<file path="src/rtl/cg_ctrl_pkg.sv">
// rtl/cg_ctrl_pkg.sv - shared types and helpers for the clock gate enable sequencer
package cg_ctrl_pkg;

    typedef enum logic [1:0] {
        ST_OFF  = 2'd0,
        ST_WAKE = 2'd1,
        ST_ON   = 2'd2,
        ST_IDLE = 2'd3
    } cg_state_e;

    // One counter serves both the wake latency and the idle timeout.
    function automatic int cnt_width(input int wake_cycles, input int idle_cycles);
        int m;
        m = (wake_cycles > idle_cycles) ? wake_cycles : idle_cycles;
        return (m < 1) ? 1 : $clog2(m + 1);
    endfunction

endpackage

</file>
<file path="src/rtl/cg_channel_fsm.sv">
// rtl/cg_channel_fsm.sv - one channel's gate enable FSM with wake/idle counter
module cg_channel_fsm
    import cg_ctrl_pkg::*;
#(
    parameter int WAKE_CYCLES = 2,
    parameter int IDLE_CYCLES = 16
) (
    input  logic clk_i,
    input  logic rst_i,
    input  logic busy_i,
    input  logic wake_req_i,
    input  logic force_on_i,
    output logic en_o,
    output logic ack_o,
    output logic is_off_o
);

    localparam int CNT_W = cnt_width(WAKE_CYCLES, IDLE_CYCLES);
    localparam logic [CNT_W-1:0] WAKE_LAST = CNT_W'(WAKE_CYCLES - 1);
    localparam logic [CNT_W-1:0] IDLE_LAST = CNT_W'(IDLE_CYCLES - 1);

    cg_state_e        state_q;
    logic [CNT_W-1:0] cnt_q;
    logic             active;

    assign active = busy_i | wake_req_i | force_on_i;

    always_ff @(posedge clk_i) begin
        if (rst_i) begin
            state_q <= ST_OFF;
            cnt_q   <= '0;
        end else begin
            unique case (state_q)
                ST_OFF: begin
                    // Busy alone never wakes: the requester must ask first.
                    if (wake_req_i | force_on_i) begin
                        state_q <= ST_WAKE;
                        cnt_q   <= '0;
                    end
                end
                ST_WAKE: begin
                    if (cnt_q == WAKE_LAST) begin
                        state_q <= ST_ON;
                    end else begin
                        cnt_q <= cnt_q + 1'b1;
                    end
                end
                ST_ON: begin
                    if (!active) begin
                        state_q <= ST_IDLE;
                        cnt_q   <= '0;
                    end
                end
                ST_IDLE: begin
                    // Clock is still running, so activity returns straight to ON.
                    if (active) begin
                        state_q <= ST_ON;
                    end else if (cnt_q == IDLE_LAST) begin
                        state_q <= ST_OFF;
                    end else begin
                        cnt_q <= cnt_q + 1'b1;
                    end
                end
                default: begin
                    state_q <= ST_OFF;
                    cnt_q   <= '0;
                end
            endcase
        end
    end

    assign en_o     = (state_q != ST_OFF);
    assign ack_o    = (state_q == ST_ON) & wake_req_i;
    assign is_off_o = (state_q == ST_OFF);

endmodule

</file>
<file path="src/rtl/clock_gate_ctrl.sv">
// rtl/clock_gate_ctrl.sv - per-channel clock gate enable sequencer, always-on domain
module clock_gate_ctrl
    import cg_ctrl_pkg::*;
#(
    parameter int N_CH        = 4,
    parameter int WAKE_CYCLES = 2,
    parameter int IDLE_CYCLES = 16
) (
    input  logic            CLK_I,
    input  logic            RST_I,
    input  logic [N_CH-1:0] BUSY_I,
    input  logic [N_CH-1:0] WAKE_REQ_I,
    input  logic [N_CH-1:0] FORCE_ON_I,
    output logic [N_CH-1:0] EN_O,
    output logic [N_CH-1:0] WAKE_ACK_O,
    output logic            ALL_OFF_O
);

    logic [N_CH-1:0] is_off;

    for (genvar g = 0; g < N_CH; g++) begin : g_ch
        cg_channel_fsm #(
            .WAKE_CYCLES (WAKE_CYCLES),
            .IDLE_CYCLES (IDLE_CYCLES)
        ) u_fsm (
            .clk_i      (CLK_I),
            .rst_i      (RST_I),
            .busy_i     (BUSY_I[g]),
            .wake_req_i (WAKE_REQ_I[g]),
            .force_on_i (FORCE_ON_I[g]),
            .en_o       (EN_O[g]),
            .ack_o      (WAKE_ACK_O[g]),
            .is_off_o   (is_off[g])
        );
    end

    assign ALL_OFF_O = &is_off;

endmodule

</file>
<file path="config.mk">
export PLATFORM = ihp-sg13g2
export DESIGN_NAME = clock_gate_ctrl
export DESIGN_NICKNAME = d
export VERILOG_FILES = /design/src/rtl/cg_ctrl_pkg.sv /design/src/rtl/cg_channel_fsm.sv /design/src/rtl/clock_gate_ctrl.sv
export SDC_FILE = /design/constraint.sdc
export NUM_CORES = 1
export LEC_CHECK = 0
export ABC_AREA = 1
export BUFFER_PORTS_ARGS = -buffer_cell sg13g2_buf_1
export CAP_MARGIN = 20
export CORE_MARGIN = 22
export CORE_UTILIZATION = 35
export CTS_BUF_LIST = sg13g2_buf_8
export CTS_CLUSTER_DIAMETER = 80
export DETAILED_ROUTE_END_ITERATION = 10
export GPL_TIMING_DRIVEN = 0
export PLACE_DENSITY = 0.62
export SLEW_MARGIN = 0
export SYNTH_ARGS = -nofsm -noshare
export SYNTH_HDL_FRONTEND = slang
export SYNTH_SLANG_ARGS = --single-unit
</file>
<file path="constraint.sdc">
create_clock -name CLK_I -period 1 [get_ports CLK_I]
set_clock_uncertainty 0.15 [all_clocks]
set_input_delay 0.1 -clock CLK_I [delete_from_list [all_inputs] [get_ports CLK_I]]
set_output_delay 0.1 -clock CLK_I [all_outputs]
set_load 0.01 [all_outputs]
</file>
==> metrics.yaml, run 1 <==
cts-htree-levels: 2
cts-root-buf: "buf_8"
dr_wl_metal3_um: 3170
hold_viol_final: 0
final_area_um2: 5210
metal2_length_um: 4470
cp-start-kind: "flip-flop"
pwr-share-comb: 0.359
crit_end: "g_ch[2].u_fsm.cnt_q[0]"
grt_first_pass_wirelength_um: 12100
fin_nets: 466
max_cap_viol_count: 0
tightest_slew_ns: 0.250
rows: 26
seq_power_share: 0.471
ys_seq_area_frac: 0.381
setup.worst_path.start: "g_ch[2].u_fsm.cnt_q[0]"
placed_cells_incl_taps: 360
dr.pass1.iters: 4
post_drt_via_cell_ratio: 4.96
cp_max_fo: 5
remaining_drc_errors: 0
internal-power_mw: 2.73
path_cells: "nand2_2, nor2_2, nand4_1, buf_4, nand2_2, nor2_2, nor2_1, nor2_1"
final_layout_size_suffix_gt1_frac: 0.336
critPathBufInv: 1
r2r-start: "g_ch[2].u_fsm.cnt_q[0]"
clkPwrFrac: 0.170
die_h_um: 145
max_freq_mhz: 921
io_buffers: 21
fin_crit_sh: 1.09
yosys_warnings: 1
cp_slowest_cell: "dfrbpq_2"
fin_cells: 453
reg2reg_depth: 8
p_leak_nw: 317
ff2ff_setup_slack_ns: -0.09
initial_utilization: 0.361
tap_cells: 0
drt-initial-drc-count: 145
place_area_um2: 3990
synth-seq-cells: 28
grt_max_degree: 9
gp_congestion: 0.515
cts_max_path_buffers: 2
syn_area_per_cell_um2: 11.6
rsz0062_at_grt: "yes"
fin_crit_ns: 1.09
coreArea_um2: 9950
failed_checks: "negative setup slack"
drv_fanout: 0
grtUsageTotal: 0.0483
switching_share: 0.304
powerDensity_nw_per_um2: 755
arrival_ns: 0.97
cts_buffers: 5
cp_top_family: "simple AND/OR/NAND/NOR gates"
syn_to_final_growth_pct: 44.7
fill_cells: 614
rr_endpoint: "g_ch[2].u_fsm.cnt_q[0]"
clkTransAtPathRegs_ns: 0.03
die_area_um2: 21100
drt-wirelength-per-cell_um: 17.3
path_depth: 8
grt_pass1_vias: 2238
routed_wl_um: 7820
die_x_um: 145
wl_metal4_um: 184
outcome: "complete, but fails checks"
clock_latency_ns: 0.15
register_area_um2: 1420
hpwlAfterDp_um: 4900
finalSetupViolations: 29
hp-class: "input pin to flip-flop"
antenna_cells: 0
io_pins: 23
vias: 2247
clock-sinks: 28
final_util: 0.523
syn_inst: 309
slew_violations: 0
peakVddDrop_mv: 8.25
syn_area_um2: 3600
synth_cell_types: 21
antenna_found_initial: 0
multi_input_comb_area_um2: 2240
p_sw_mw: 1.19
ant_nets: 0
gr-total-overflow: 0
path_class: "flip-flop to flip-flop"
setup_slack_ns: -0.0853
max_stage_delay_ns: 0.21
slew-limit-headroom: 0.900
cts_tree: "done"
crit_required_ns: 0.88
worstSetupEndpointType: "flip-flop"
fin_tns_setup_ns: -1.73
[final cells by class]
cell class / instances / area share
multi-input cells: 228 / 0.429
flip-flops and latches: 28 / 0.272
repair buffers: 111 / 0.171
inverters: 41 / 0.0498
tie cells: 28 / 0.0390
clock buffers: 5 / 0.0227
plain buffers: 9 / 0.0125
clock inverters: 3 / 0.00314
[how the worst min path moves through the flow]
stage	from	endpoint	slack [ns]	cells after the start
6_report	BUSY_I[2]	g_ch[2].u_fsm.state_q[1]	0.13	5
4_1_cts	BUSY_I[3]	g_ch[3].u_fsm.state_q[1]	0.12	5
2_1_floorplan	g_ch[0].u_fsm.cnt_q[2]	g_ch[0].u_fsm.cnt_q[2]	0.11	2
5_1_grt	BUSY_I[2]	g_ch[2].u_fsm.state_q[1]	0.14	5
3_3_place_gp	g_ch[0].u_fsm.cnt_q[2]	g_ch[0].u_fsm.cnt_q[2]	0.13	2
3_5_place_dp	RST_I	g_ch[1].u_fsm.cnt_q[3]	0.1	2
[worst min-delay path, stage by stage]
cell	delay, ns
buf_1	0.06
nand3b_1	0.08
nor2_1	0.06
nand2_2	0.04
a21oi_2	0.05
[stage by stage]
stage | setup WS (ns) | total power [mW] | hold WS (ns)
after floorplan | -0.0570 | 2.47 | 0.112
after global placement | -0.194 | 2.69 | 0.125
after detailed placement | -0.219 | 2.70 | 0.0981
after CTS | -0.0618 | 3.66 | 0.116
after global routing | -0.178 | 4.15 | 0.138
final | -0.0853 | 3.93 | 0.132
[per-layer routing]
metal / vias up / global-route usage / share of wire
Metal1: 1251 / - / -
Metal2: 958 / 0.124 / 0.57
Metal3: 38 / 0.0752 / 0.41
Metal4: 0 / 0 / 0.024
Metal5: - / 0 / 0
[sequential cells by signal (all words and copies together) (netlist names)]
name                cells
g_ch.u_fsm.cnt_q       20
g_ch.u_fsm.state_q      8
[power groups by stage]
stage          combinational (mW)  clock, mW  sequential, mW
3_3_place_gp                0.838          0            1.85
5_1_grt                      1.55      0.736            1.86
2_1_floorplan               0.653          0            1.82
3_5_place_dp                0.846          0            1.85
4_1_cts                      1.13      0.693            1.84
6_report                     1.41      0.669            1.85
[cell usage in the layout, fill, tap and decap left out, types with 4 or more instances in the layout]
cell and instances:
nand3b_1 7, o21ai_1 4, nand2_1 38, nor3_1 9, nand4_1 4, dfrbpq_1 4, nand2_2 37, buf_8 7
nand3_1 24, nor2b_2 7, nor2_2 26, inv_1 30, nor2_1 38, dfrbpq_2 24, a21oi_1 10, buf_1 101
a21oi_2 14, nor3_2 6, inv_2 11, buf_2 13, tiehi 28
[Yosys cell counts]
| cell | count | share of area |
|---|---|---|
| tiehi | 1 | 0.0020 |
| nand2_2 | 7 | 0.021 |
| o21ai_1 | 4 | 0.010 |
| inv_2 | 1 | 0.0020 |
| nand4_1 | 4 | 0.012 |
| dfrbpq_1 | 28 | 0.38 |
| nor3_1 | 14 | 0.035 |
| a21oi_1 | 23 | 0.058 |
| nand3_1 | 24 | 0.061 |
| nor4_1 | 1 | 0.0030 |
| nand2b_1 | 2 | 0.0050 |
| nor2_1 | 59 | 0.12 |
| nor2_2 | 5 | 0.015 |
| a21oi_2 | 1 | 0.0040 |
| nor2b_2 | 2 | 0.0071 |
| nor2b_1 | 6 | 0.015 |
| nand3b_1 | 7 | 0.025 |
| inv_1 | 40 | 0.061 |
| nor3_2 | 1 | 0.0045 |
| buf_1 | 11 | 0.022 |
| nand2_1 | 68 | 0.14 |
[timing repair]
action,4_1_cts,5_1_grt
endpoints found under the hold margin,1,0
pin swaps,36,51
hold buffers,1,0
cloned,0,0
setup buffers,62,27
gates resized for setup,47,72
setup endpoints to repair,30,34
[cells by family after synthesis]
family	synth area share
flops	0.381
simple gates	0.460
buf+inv	0.0847
compound gates	0.0721
other cells	0.00202
(Power assumes the default switching activity.)
==> run 2: changes to the inputs <==
CORE_ASPECT_RATIO = 0.8   (was unset)
==> run 2 against run 1 <==
Compared with the run above: largest cell class unchanged; largest power group unchanged; register-to-register slack lost 0.08 ns; the run still ends with negative setup slack unresolved; design area shrank 2.8%; worst setup slack lost 0.077 ns; combinational power shrank 7%; sequential power is essentially flat; worst hold slack lost 0.0043 ns; critical endpoint is now g_ch[3].u_fsm.cnt_q[1]; sequential share of layout area grew 0.75 points; highest routed layer unchanged; flip-flop and latch count is the same; clock power shrank 2%; global-route usage is essentially flat.
==> metrics.yaml, run 2 (synthesized netlist as in run 1, its figures left out) <==
syn_to_final_growth_pct: 40.6
final_util: 0.516  # -0.00715
routed_wl_um: 7990  # +2.1%
path_class: "flip-flop to flip-flop"
crit_required_ns: 0.88  # about the same
cts-htree-levels: 2  # unchanged
max_freq_mhz: 860  # -6.6%
hpwlAfterDp_um: 5140  # +4.9%
drt-wirelength-per-cell_um: 17.9  # +3.9%
wl_metal4_um: 98  # -47%
grtUsageTotal: 0.0487  # +0.000454
coreArea_um2: 9810  # -1.5%
cp-start-kind: "flip-flop"
slew-limit-headroom: 0.906  # +0.00572
final_layout_size_suffix_gt1_frac: 0.301  # -0.0344
largest_reg_flops: 20  # unchanged
p_leak_nw: 313  # -1.3%
fin_nets: 460  # -1.3%
peakVddDrop_mv: 9.45  # +15%
gp_congestion: 0.504  # -2.1%
outcome: "complete, but fails checks"
tightest_slew_ns: 0.236  # -0.0143 ns
cts-root-buf: "buf_8"
powerDensity_nw_per_um2: 754  # -0.12%
cts_buffers: 5  # unchanged
final_common_cell: "buf_1"
arrival_ns: 1.04  # +0.07 ns
slew_violations: 0  # unchanged
antenna_cells: 0  # unchanged
ant_nets: 0  # unchanged
die_area_um2: 21200  # +0.26%
drv_fanout: 0  # unchanged
finalSetupViolations: 28  # -3.4%
failed_checks: "negative setup slack"
gr-total-overflow: 0  # unchanged
fin_crit_ns: 1.16  # +0.0773 ns
io_pins: 23  # unchanged
vias: 2269  # +0.98%
metal2_length_um: 4540  # +1.6%
reg_top3: "g_ch.u_fsm.cnt_q x20, g_ch.u_fsm.state_q x8"
rsz0062_at_grt: "yes"
setup_slack_ns: -0.163  # -0.0773 ns
hold_viol_final: 0  # unchanged
io_buffers: 21  # unchanged
antenna_found_initial: 0  # unchanged
die_h_um: 135  # -7.4%
grt_pass1_vias: 2178  # -2.7%
hp-class: "input pin to flip-flop"
grt_max_degree: 9  # unchanged
post_drt_via_cell_ratio: 5.10  # +2.8%
fin_crit_sh: 1.16  # +0.0773
fin_tns_setup_ns: -2.89  # -1.17 ns
remaining_drc_errors: 0  # unchanged
clock_latency_ns: 0.15  # about the same
rows: 23  # -12%
fill_cells: 617  # +0.49%
cts_tree: "done"
drt-initial-drc-count: 92  # -37%
clock-sinks: 28  # unchanged
cts_max_path_buffers: 2  # unchanged
die_x_um: 157  # +8.2%
worstSetupEndpointType: "flip-flop"
tap_cells: 0  # unchanged
final_cell_mix: "buf_1, nand2_1, nor2_1"
dr.pass1.iters: 4  # unchanged
grt_first_pass_wirelength_um: 12100  # about the same
dr_wl_metal3_um: 3350  # +5.6%
highest_layer: "Metal4"
cp_max_fo: 4  # -1
max_cap_viol_count: 0  # unchanged
top_register: "g_ch.u_fsm.cnt_q"
clkTransAtPathRegs_ns: 0.03  # about the same
initial_utilization: 0.367  # +0.00542
## run 2: changes by cell type in the layout (fill, tap and decap cells not counted), moves of 4 or more
| cell | change |
|---|---|
| nand2_1 | +10 |
| nand2_2 | -10 |
| nor2_1 | -4 |
| nor2_2 | +4 |
## run 2: per-stage QoR
stage / hold slack, ns / cells / total power [mW] / worst slack [ns] / instance area (um^2)
2_1_floorplan: 0.112 / 336 / 2.47 / -0.0570 / 3820
3_3_place_gp: 0.125 / 357 / 2.69 / -0.207 / 3970
3_5_place_dp: 0.111 / 360 / 2.71 / -0.233 / 3990
4_1_cts: 0.122 / 425 / 3.63 / -0.102 / 4740
5_1_grt: 0.157 / 445 / 4.02 / -0.227 / 5060
6_report: 0.127 / 445 / 3.81 / -0.163 / 5060
## run 2: worst paths after layout
| kind | start | end | slack [ns] | cells after the start |
|---|---|---|---|---|
| max | g_ch[3].u_fsm.cnt_q[0] | g_ch[3].u_fsm.cnt_q[1] | -0.16 | 7 |
| min | BUSY_I[3] | g_ch[3].u_fsm.state_q[1] | 0.13 | 5 |
| max reg2reg | g_ch[3].u_fsm.cnt_q[0] | g_ch[3].u_fsm.cnt_q[1] | -0.16 | 7 |
| min reg2reg | g_ch[0].u_fsm.cnt_q[2] | g_ch[0].u_fsm.cnt_q[2] | 0.15 | 2 |
## run 2: area by class of cell
| type | instances | area, um^2 | area share |
|---|---|---|---|
| Inverter | 41 | 254 | 0.0502 |
| Clock buffer | 5 | 118 | 0.0233 |
| Multi-Input combinational cell | 228 | 2190 | 0.432 |
| Buffer | 8 | 58.1 | 0.0115 |
| Sequential cell | 28 | 1410 | 0.279 |
| Clock inverter | 1 | 5.44 | 0.00108 |
| Timing Repair Buffer | 106 | 820 | 0.162 |
| Tie cell | 28 | 203 | 0.0402 |
## run 2: power by group
group	switching [mW]	internal (mW)	total [mW]
clock	0.281	0.373	0.655
combinational	0.767	0.539	1.31
sequential	0.107	1.75	1.85
total	1.16	2.66	3.81
## run 2: critical path: stages (launching register included)
cell      delay (ns)
dfrbpq_2        0.20
nand3_1         0.15
nor2b_2         0.10
nand3b_1        0.18
buf_2           0.13
nand3_1         0.04
nand2_1         0.05
nor2_1          0.05
## run 2: metal layers
layer   track usage  vias to the layer above
Metal1            -                     1242
Metal2        0.116                      997
Metal3       0.0829                       30
Metal4            0                        0
Metal5            0                        -
## run 2: repair_timing
action | 4_1_cts | 5_1_grt
endpoints found under the setup margin | 31 | 33
hold buffers | 1 | 0
setup buffers | 59 | 26
resized for setup | 58 | 47
endpoints found under the hold margin | 1 | 0
pin swaps | 34 | 37
==> run 3: changes to the inputs <==
ABC_AREA = unset   (was 1)
PLACE_DENSITY = 0.6   (was 0.62)
clock period = 1.1 ns   (was 1 ns; I/O delays follow)
==> run 3 against run 2 <==
Compared with the run above: the flow still finishes with violations (negative setup slack); design area is 6.3% lower; non-clock buffer count is 14 lower; wire length is 4.5% lower; global-route usage hardly changed; register-to-register slack hardly changed; first-iteration DRC count is 4.3% higher; sequential power is 20% lower; fmax is 8.8% lower; total power is 33% lower; critical path depth is 1 lower; synthesized cell count is 18% lower; critical endpoint is now g_ch[2].u_fsm.cnt_q[3]; largest cell class unchanged; highest routed layer unchanged.
==> metrics.yaml, run 3 <==
outcome: "complete, but fails checks"
failed_checks: "negative setup slack"
synth_area_leaders: "dfrbpq_1, nand3_1, a21oi_1, nand2_1, nor2_1"
grtUsageTotal: 0.0487  # about the same
peakVddDrop_mv: 4.13  # -56%
cp_slowest_cell: "dfrbpq_2"
rows: 23  # unchanged
synth_comb_area_leader: "simple AND/OR/NAND/NOR gates"
clkTransAtPathRegs_ns: 0.03  # about the same
powerDensity_nw_per_um2: 542  # -28%
synth-simple-area-share: 0.380  # -0.0804
final_common_cell: "buf_1"
synth_top_area_frac: 0.394  # +0.0123
critPathBufInv: 1  # unchanged
antenna_cells: 0  # unchanged
r2r-start: "g_ch[2].u_fsm.cnt_q[1]"
cts-root-buf: "buf_8"
place_area_um2: 3920  # -1.9%
fin_crit_sh: 1.16  # -0.00343
p_leak_nw: 328  # +5.0%
clock-sinks: 28  # unchanged
switching_share: 0.218  # -0.0851
rsz0062_at_grt: "yes"
cp_max_fo: 5  # +1
synth.area.mux_share: 0.0312  # +0.0312
synth_compound_area_frac: 0.126  # +0.0543
syn_to_final_growth_pct: 35.9
ys_seq_area_frac: 0.394  # +0.0123
tap_cells: 0  # unchanged
arrival_ns: 1.14  # +0.10 ns
yosys_most_used_dff: "dfrbpq_1"
final_cell_mix: "buf_1, nand3_1, tiehi"
fin_crit_ns: 1.28  # +0.112 ns
cts_tree: "done"
synth-seq-cells: 28  # unchanged
routed_wl_um: 7620  # -4.5%
final_util: 0.489  # -0.0265
path_cells: "and3_2, nand3_1, a221oi_1, buf_2, mux2_1, a21oi_2"
dr.pass1.iters: 5  # +1
fill_cells: 601  # -2.6%
max_cap_viol_count: 0  # unchanged
synth_xor_area_frac: 0  # unchanged
seq_power_share: 0.577  # +0.091
slew-limit-headroom: 0.899  # -0.00670
syn_inst: 252  # -18%
ant_nets: 0  # unchanged
reg_top3: "g_ch.u_fsm.cnt_q x20, g_ch.u_fsm.state_q x8"
grt_max_degree: 9  # unchanged
finalPower_mw: 2.57  # -33%
crit_required_ns: 0.97  # +0.09 ns
die_area_um2: 20700  # -2.2%
setup.worst_path.start: "g_ch[2].u_fsm.cnt_q[1]"
tightest_slew_ns: 0.253  # +0.0168 ns
io_buffers: 21  # unchanged
ys_top_cells_by_count: "nand3_1, dfrbpq_1, a21oi_1, nand2_1"
synth_cell_types: 29  # +38%
hp-class: "input pin to flip-flop"
final_area_um2: 4740  # -6.3%
top_register: "g_ch.u_fsm.cnt_q"
die_x_um: 156  # -1.1%
slew_violations: 0  # unchanged
clock_latency_ns: 0.15  # about the same
cts-htree-levels: 2  # unchanged
drv_fanout: 0  # unchanged
grt_pass1_vias: 2074  # -4.8%
max_freq_mhz: 784  # -8.8%
pre_cts_ws_ns: -0.373  # -0.140 ns
fin_cells: 367  # -18%
clkPwrFrac: 0.233  # +0.061
p_sw_uw: 559  # -52%
syn_area_per_cell_um2: 13.8  # +19%
grt_first_pass_wirelength_um: 11800  # -2.6%
largest_reg_flops: 20  # unchanged
fin_tns_setup_ns: -2.01  # +0.884 ns
syn_area_um2: 3490  # -3.1%
finalSetupViolations: 25  # -11%
remaining_drc_errors: 0  # unchanged
whs_ns: 0.135  # +0.00806 ns
pwr-share-comb: 0.190  # -0.152
fin_nets: 382  # -17%
min_from: "RST_I"
yosysMostFrequentCell: "nand3_1"
hold_viol_final: 0  # unchanged
synth_top_area_cell: "dfrbpq_1"
internal-power_mw: 2.01  # -25%
antenna_found_initial: 0  # unchanged
yosys_warnings: 1  # unchanged
coreArea_um2: 9680  # -1.3%
cp_top_family: "compound AO/OA/AOI/OAI gates"
initial_utilization: 0.360  # -0.00688
post_drt_via_cell_ratio: 5.67  # +11%
path_class: "flip-flop to flip-flop"
setup_slack_ns: -0.175  # -0.0125 ns
vias: 2082  # -8.2%
cp-start-kind: "flip-flop"
cts_max_path_buffers: 2  # unchanged
gp_congestion: 0.496  # -1.6%
hpwlAfterDp_um: 5090  # -0.82%
cts_buffers: 5  # unchanged
worstSetupEndpointType: "flip-flop"
placed_cells_incl_taps: 309  # -14%
die_h_um: 133  # -1.1%
drt-wirelength-per-cell_um: 20.8  # +16%
max_stage_delay_ns: 0.20  # about the same
drt-initial-drc-count: 96  # +4.3%
io_pins: 23  # unchanged
final_layout_size_suffix_gt1_frac: 0.226  # -0.0750
gr-total-overflow: 0  # unchanged
[run 3: changes by cell type after synthesis, sizes merged, moves of 6 or more]
| cell | previous run | this run |
|---|---|---|
| nor4 | 1 | 7 |
| buf | 11 | 18 |
| nand2 | 75 | 21 |
| inv | 41 | 16 |
| mux2 | 0 | 6 |
| and3 | 0 | 9 |
| or2 | 0 | 6 |
| nor2 | 64 | 15 |
| nand3 | 24 | 32 |
[run 3: logic make-up after synthesis]
family / count (synthesis)
buffers and inverters: 34
muxes: 6
and+or+nand+nor: 140
DFF: 28
other: 1
AOI/OAI and AO/OA: 43
[run 3: path summary, 6_finish.rpt]
path | endpoint | slack [ns] | cells past startpoint
worst max-delay path | g_ch[2].u_fsm.cnt_q[3] | -0.18 | 6
worst min-delay path | g_ch[1].u_fsm.cnt_q[0] | 0.14 | 3
worst max register to register | g_ch[2].u_fsm.cnt_q[3] | -0.18 | 6
worst min register to register | g_ch[3].u_fsm.cnt_q[3] | 0.18 | 2
[run 3: cell type report]
class                      instances  area, um^2  share of cell area
buffer                            14         116              0.0245
sequential                        28        1410               0.297
tie                               28         203              0.0429
clock buffer                       5         118              0.0249
multi-input combinational        189        2050               0.433
clock inverter                     1        5.44             0.00115
inverter                          16         103              0.0218
timing repair buffer              86         733               0.155
[run 3: power by group through the flow]
| stage | Clock, mW | Sequential [mW] | Combinational, mW |
|---|---|---|---|
| final | 0.597 | 1.48 | 0.487 |
| after global routing | 0.650 | 1.48 | 0.533 |
| after CTS | 0.618 | 1.48 | 0.425 |
| after detailed placement | 0 | 1.49 | 0.343 |
| after global placement | 0 | 1.49 | 0.330 |
| after floorplan | 0 | 1.48 | 0.240 |
[run 3: layer usage]
metal   track usage  routed length (um)
Metal4      0.00157                 178
Metal2        0.124                4260
Metal3       0.0752                3180
Metal5            0                   0
[run 3: timing repair]
action | CTS | global route
hold buffers | 0 | 0
setup endpoints to repair | 34 | 31
gates resized for setup | 52 | 20
pin swaps | 17 | 32
setup buffers | 31 | 30
[run 3: tightest hold or removal path: cells and delay by family]
| family | cells | cell delay [ns] |
|---|---|---|
| buffers and inverters | 2 | 0.24 |
| AO/OA/AOI/OAI | 1 | 0.04 |
